===== src/rtl/pipeline_controller.sv =====
// Scoreboard-based hazard, stall and flush controller for the in-order core.
// Tracks in-flight destinations, stalls ID on RAW hazards, squashes on taken branches.
module pipeline_controller #(
    parameter int NUM_STAGES       = 5,
    parameter int REG_ADDR_WIDTH   = 5,
    parameter int FORWARD_EN       = 0,
    parameter int LOAD_READY_STAGE = 4,
    parameter int BRANCH_STAGE     = 3,
    localparam int SW              = $clog2(NUM_STAGES)
) (
    input  logic                      clk,
    input  logic                      reset,
    input  logic [REG_ADDR_WIDTH-1:0] id_rs1_address,
    input  logic [REG_ADDR_WIDTH-1:0] id_rs2_address,
    input  logic                      id_rs1_used,
    input  logic                      id_rs2_used,
    input  logic [REG_ADDR_WIDTH-1:0] id_rd_address,
    input  logic                      id_reg_wren,
    input  logic                      id_is_load,
    input  logic                      branch_taken,
    input  logic                      mem_stall,
    output logic                      pc_wren,
    output logic [NUM_STAGES-2:0]     stage_wren,
    output logic [NUM_STAGES-2:0]     stage_bubble,
    output logic [NUM_STAGES-1:0]     stage_valid,
    output logic                      reg_wren,
    output logic [SW-1:0]             fwd_rs1_sel,
    output logic [SW-1:0]             fwd_rs2_sel,
    output logic [31:0]               stall_count,
    output logic [31:0]               flush_count,
    output logic [31:0]               retired_count
);

    typedef struct packed {
        logic                      valid;
        logic [REG_ADDR_WIDTH-1:0] rd;
        logic                      wren;
        logic                      is_load;
        logic [REG_ADDR_WIDTH-1:0] rs1;
        logic [REG_ADDR_WIDTH-1:0] rs2;
        logic                      rs1_used;
        logic                      rs2_used;
    } entry_t;

    entry_t sb       [1:NUM_STAGES-1];
    entry_t shift_in [0:NUM_STAGES-2];

    logic hazard;
    logic take_branch;
    logic take_stall;
    logic retire;

    function automatic logic is_producer(input entry_t e);
        return e.valid && e.wren && (e.rd != '0);
    endfunction

    function automatic int ready_stage(input logic is_load);
        return is_load ? LOAD_READY_STAGE : 3;
    endfunction

    // A producer blocks ID unless forwarding can deliver its result in time;
    // the WB producer always blocks because the register file has no write-through.
    always_comb begin
        hazard = 1'b0;
        for (int s = 2; s < NUM_STAGES; s++) begin
            if (is_producer(sb[s]) &&
                ((id_rs1_used && id_rs1_address == sb[s].rd) ||
                 (id_rs2_used && id_rs2_address == sb[s].rd))) begin
                if (FORWARD_EN == 0 || s == NUM_STAGES - 1 ||
                    s + 1 < ready_stage(sb[s].is_load)) begin
                    hazard = 1'b1;
                end
            end
        end
        hazard = hazard & sb[1].valid;
    end

    // Scan oldest to youngest so the youngest ready producer wins.
    always_comb begin
        fwd_rs1_sel = '0;
        fwd_rs2_sel = '0;
        if (FORWARD_EN != 0 && sb[2].valid) begin
            for (int s = NUM_STAGES - 1; s >= 3; s--) begin
                if (is_producer(sb[s]) && s >= ready_stage(sb[s].is_load)) begin
                    if (sb[2].rs1_used && sb[2].rs1 != '0 && sb[2].rs1 == sb[s].rd)
                        fwd_rs1_sel = SW'(s);
                    if (sb[2].rs2_used && sb[2].rs2 != '0 && sb[2].rs2 == sb[s].rd)
                        fwd_rs2_sel = SW'(s);
                end
            end
        end
    end

    always_comb begin
        pc_wren      = 1'b1;
        stage_wren   = '1;
        stage_bubble = '0;
        take_branch  = 1'b0;
        take_stall   = 1'b0;
        if (reset) begin
            pc_wren      = 1'b0;
            stage_bubble = '1;
        end else if (mem_stall) begin
            pc_wren    = 1'b0;
            stage_wren = '0;
        end else if (branch_taken && sb[BRANCH_STAGE].valid) begin
            take_branch                       = 1'b1;
            stage_bubble[BRANCH_STAGE-1:0]    = '1;
        end else if (hazard) begin
            take_stall      = 1'b1;
            pc_wren         = 1'b0;
            stage_wren[0]   = 1'b0;
            stage_bubble[1] = 1'b1;
        end
    end

    always_comb begin
        stage_valid[0] = ~reset;
        for (int k = 1; k < NUM_STAGES; k++) begin
            stage_valid[k] = sb[k].valid;
        end
    end

    assign retire   = sb[NUM_STAGES-1].valid & ~mem_stall & ~reset;
    assign reg_wren = retire & sb[NUM_STAGES-1].wren;

    // The decoded fields of the ID instruction are captured as it moves into EX.
    always_comb begin
        for (int k = 0; k < NUM_STAGES - 1; k++) begin
            shift_in[k] = '0;
        end
        shift_in[0].valid    = stage_valid[0];
        shift_in[1].valid    = sb[1].valid;
        shift_in[1].rd       = id_rd_address;
        shift_in[1].wren     = id_reg_wren;
        shift_in[1].is_load  = id_is_load;
        shift_in[1].rs1      = id_rs1_address;
        shift_in[1].rs2      = id_rs2_address;
        shift_in[1].rs1_used = id_rs1_used;
        shift_in[1].rs2_used = id_rs2_used;
        for (int k = 2; k < NUM_STAGES - 1; k++) begin
            shift_in[k] = sb[k];
        end
    end

    always_ff @(posedge clk) begin
        if (reset) begin
            for (int k = 1; k < NUM_STAGES; k++) begin
                sb[k] <= '0;
            end
            stall_count   <= '0;
            flush_count   <= '0;
            retired_count <= '0;
        end else begin
            for (int k = 0; k < NUM_STAGES - 1; k++) begin
                if (stage_wren[k]) begin
                    sb[k+1] <= stage_bubble[k] ? '0 : shift_in[k];
                end
            end
            if (take_stall)
                stall_count <= stall_count + 32'd1;
            if (take_branch)
                flush_count <= flush_count + 32'd1;
            if (retire)
                retired_count <= retired_count + 32'd1;
        end
    end

endmodule


===== config.mk =====
export PLATFORM = asap7
export DESIGN_NAME = pipeline_controller
export DESIGN_NICKNAME = d
export VERILOG_FILES = /design/src/rtl/pipeline_controller.sv
export SDC_FILE = /design/constraint.sdc
export NUM_CORES = 1
export LEC_CHECK = 0
export CAP_MARGIN = 25
export CELL_PAD_IN_SITES_DETAIL_PLACEMENT = 0
export CELL_PAD_IN_SITES_GLOBAL_PLACEMENT = 2
export CORE_ASPECT_RATIO = 1.75
export CORE_MARGIN = 0.75
export CORE_UTILIZATION = 41
export CORNER = BC
export CTS_BUF_LIST = BUFx8_ASAP7_75t_R
export CTS_CLUSTER_DIAMETER = 50
export DETAILED_ROUTE_END_ITERATION = 10
export DONT_BUFFER_PORTS = 1
export PLACE_DENSITY_LB_ADDON = 0.1
export SLEW_MARGIN = 40
export SYNTH_ARGS = -nofsm -noshare
export SYNTH_HDL_FRONTEND = slang
export SYNTH_SLANG_ARGS = --single-unit

===== constraint.sdc =====
# times in ps, capacitances in fF
create_clock -name clk -period 410 [get_ports clk]
set_input_delay 82 -clock clk [delete_from_list [all_inputs] [get_ports clk]]
set_output_delay 82 -clock clk [all_outputs]
set_load 2 [all_outputs]

# Word-level counts from Yosys, hierarchy flattened
# Memories as Yosys holds them, arrays and structs flattened.
# Cells that the tools add are included.
[classes]
addsub = 3
eq_ne = 6
n_mux = 41
n_bitwise = 10
n_reduce_logical = 22
[ops]
columns = ["cell", "count"]
rows = [
  ["20-bit 2-to-1 mux", 8],
  ["32-bit by 1-bit adder with 32-bit output, second input constant", 3],
  ["5-bit equality test", 6],
  ["1-bit 2-to-1 mux", 29],
  ["1-bit logical AND", 16],
  ["5-bit nonzero test", 3],
  ["3-bit 2-to-1 mux", 3],
  ["1-bit AND", 4],
  ["4-bit 2-to-1 mux", 1],
  ["1-bit bitwise OR", 4],
  ["1-bit logical OR", 3],
  ["1-bit NOT", 2],
]
[word_totals]
register_bits = 96
ramBits = 80
word_cells = 86
mem_count = 1
[mem_list]
columns = ["memory", "words", "width", "rd", "rd_ports_with_merged_regs", "wr", "line_no", "rtl"]
rows = [
  ["sb", 4, 20, 4, 0, 4, "45", "entry_t sb [1:NUM_STAGES-1];"],
]

# Depth between registers and ports, before layout
# An unclocked memory read counts as a cell.
[depth]
word_depth = 17
mapped_depth = 10
mapped_depth_nobuf = 7

# Least setup slack after synthesis
# No wires, ideal clock.
[synth_timing]
path_type = "input-to-reg"
startpoint = "input reset"
endpoint = "register retired_count[31]"
setup_time_ps = 15.2
t_arrival_ps = 327.6
t_required_ps = 394.8
slack_ps = 67.2
path_stages = 8
path_cell_list = "BUFx3 > OR5x1 > OR5x1 > OR4x1 > OR3x1 > OR5x1 > OAI21x1 > AND3x2"
[synth_via]
elab_chain_cells = 2
[synth_lines]
columns = ["item", "line_no", "rtl"]
rows = [
  ["start, declared", "12", "input logic reset,"],
  ["1-bit NOT", "124", "assign retire = sb[NUM_STAGES-1].valid & ~mem_stall & ~reset;"],
  ["1-bit AND", "124", ""],
  ["end signal, assigned", "165", "retired_count <= retired_count + 32'd1;"],
  ["end, declared", "31", "output logic [31:0] retired_count"],
]
# Parallel ways exist; a longest one is shown, timed or not.
# A chain may end at the register's enable or synchronous reset.

==> results.toml <==
[power_and_ir_drop]
p_int_w = 0.000672
p_total_w = 0.000874
power_density_mw_per_mm2 = 9390
netSwitchingPower_w = 0.000202
p_leak_nw = 56.8
combinationalPowerShare_pct = 4.9
swShare_pct = 23.2
power_frac_seq_pct = 51.0
ir_worst_vdd_mv = 4.60
p_clk_share_pct = 44.1

[detailed_routing]
avgRoutedWirePerCell_microns = 2.13
dr.pass1.iters = 3
routed_wl_microns = 1800
viasPerCell = 6.85
dr_total_vias = 5774
ant_nets = 0
first_iter_violations = 123
drc = 0

[timing]
period_share_pct = 90.7
fin_tns_setup_ps = 0
maxSlewViolCount = 0
setup_viol = 0
tightest_slew_ps = 138
hold_violations = 0
max_freq_ghz = 2.69
slew_headroom_pct = 56.9
layout_min_cycle_time_ps = 372
skew_ps = 2.81
rsz0062_at_grt = "false"

[global_route]
grt_pass1_wl_microns = 2790
grt_start_max_net_pins = 64
grt_pass1_vias = 5592
grtUsageTotal_pct = 8.34
overflow = 0

[floorplan]
rows = 71
start_util_pct = 41.5
coreArea_sq_um = 211
die_h_microns = 20.8
die_area_sq_um = 262
pin_count = 140
die_x_microns = 12.6

[run_status]
status = "finished clean"

[logic_synthesis]
synth_area_sq_um = 87.7
ys_warn_count = 3
synth.area.top_cells = "DFFHQNx1 39%, XNOR2x2 6.6%, INVx1 6.2%"
ys_ff_latch = 118
synth.yosys.seq_area_share_pct = 39.2
synth.distinct_cells = 34
yosysTopAreaCellShare_pct = 39.2
synth_area_per_cell_sq_um = 0.124
syn_inst = 705
yosys.area.top_type = "DFFHQNx1"

[placed_design]
globalplace.congestion = 0.532
placed_cell_area_sq_um = 89.0
hpwl_microns = 1340
port_buffers = 0
dpl.cell_count = 811

[layout]
syn_to_final_growth_pct = 6.08
final_common_cell = "INVx1"
drive_gt1_share_pct = 23.7
final_cell_mix = "127 x INVx1, 118 x DFFHQNx1, 55 x AND3x1"
diodes = 0
final_area_sq_um = 93.0
fin_util_pct = 44.1
instances_no_fill = 843
fin_nets = 711

[clock_tree]
tritoncts = "done"
clk_pin_slew_ps = 11
cts_root_buf = "BUFx8"
cts_resized = 0
hold_buffers = 0
worstSkewPairLatency_ps = 47
cts_setup_buffers = 0
cts.sinks = 118
cts_buffer_depth = 2
cts_buffers = 17
cts.htree.levels = 4

[flow_run]
cap_viol_max_count = 0

[critical_path]
startpoint_type = "flop"
required_ps = 328
end_kind = "output pin"
worstPathMaxFanout = 11
crit_path_max_incr_delay_ps = 56
cp_cell_sequence = "OA222x2, AND4x1, AO22x1, AND5x1, NOR2x1, AO21x1"
cpMaxStageDelayCell = "DFFHQNx1"
arrival_ps = 290
critPathKind = "flop to output pin"

[min_path]
min_path_type = "input port to flop"
==> logic make-up (layout without fill, tap and decap cells) <==
logic type                count (synthesis)  count (layout)  synth area share (%)
and+or+nand+nor                         263             263                  27.7
buffers and inverters                   167             158                  9.91
DFF                                     118             118                  39.2
AOI/OAI and AO/OA                       103             103                  13.4
xor gates and xnor gates                 53              53                  9.73
other                                     1               6                0.0499
==> cell usage after synthesis <==
| cell type | number |
|---|---|
| INVx1 | 124 |
| DFFHQNx1 | 118 |
| AND3x1 | 55 |
| OR3x1 | 51 |
| BUFx2 | 40 |
| XNOR2x2 | 36 |
| AND2x2 | 33 |
| NAND2x1 | 31 |
| OAI21x1 | 29 |
| OR4x1 | 26 |
| OR2x2 | 20 |
| OA21x2 | 18 |
| OR5x1 | 17 |
| AO32x1 | 15 |
| NOR2x1 | 15 |
| XOR2x2 | 15 |
| AO21x1 | 14 |
| OA211x2 | 9 |
| AOI21x1 | 8 |
| AND4x1 | 7 |
| AND5x1 | 5 |
| AOI22x1 | 3 |
| AOI211x1 | 2 |
| NOR3x1 | 2 |
| OA222x2 | 2 |
| XNOR2x1 | 2 |
| AND3x2 | 1 |
| AO22x1 | 1 |
| BUFx3 | 1 |
| BUFx4f | 1 |
| BUFx6f | 1 |
| OA22x2 | 1 |
| OAI22x1 | 1 |
| TIELOx1 | 1 |
==> power groups by stage <==
stage	clock network [W]	logic [W]	registers, W
after floorplan	0	0.0000483	0.000457
after global placement	0	0.0000428	0.000459
after detailed placement	0	0.0000431	0.000459
after CTS	0.000392	0.0000432	0.000446
after global routing	0.000407	0.0000451	0.000446
final	0.000385	0.0000429	0.000446
==> per-layer routing <==
metal  routed length (microns)  part of all wire [%]  global-route usage, %
M2                         611                    34                   14.9
M3                         959                    53                   18.6
M4                         144                   8.0                   3.76
M5                          81                   4.5                   3.11
M6                           0                     0                      0
M7                           0                     0                      0
==> registers in the layout (all words and copies together) (netlist names) <==
name and cells:
flush_count 32, sb 22, retired_count 32, stall_count 32
==> critical path: cells and delay by family (launching register included) <==
family	cells	cell delay [ps]
simple gates	3	105
compound gates	3	79
flops	1	56
==> path summary, 6_finish.rpt <==
kind	from	to	slack, ps	depth (start not counted)
max	sb[0][96]	pc_wren	38	6
min	reset	stall_count[11]	36	1
max reg2reg	stall_count[3]	stall_count[22]	107	7
min reg2reg	stall_count[13]	stall_count[13]	41	1
==> through the flow <==
step                      hold slack, ps  worst slack, ps
final                               36.3             38.3
after global routing                34.7             27.8
after CTS                           31.1             36.4
after detailed placement            41.1             66.9
after global placement              40.4             68.7
after floorplan                     38.7             67.2
==> final cells by class <==
| class | count | area [sq um] |
|---|---|---|
| Clock buffer | 18 | 3.15 |
| Clock inverter | 14 | 0.846 |
| Fill cell | 1149 | 118 |
| Inverter | 124 | 5.44 |
| Multi-Input combinational cell | 419 | 44.6 |
| Sequential cell | 118 | 34.4 |
| Tap cell | 142 | 4.14 |
| Tie cell | 6 | 0.262 |
| Timing Repair Buffer | 2 | 0.233 |
Note: power is estimated with default switching activity, not from simulation.
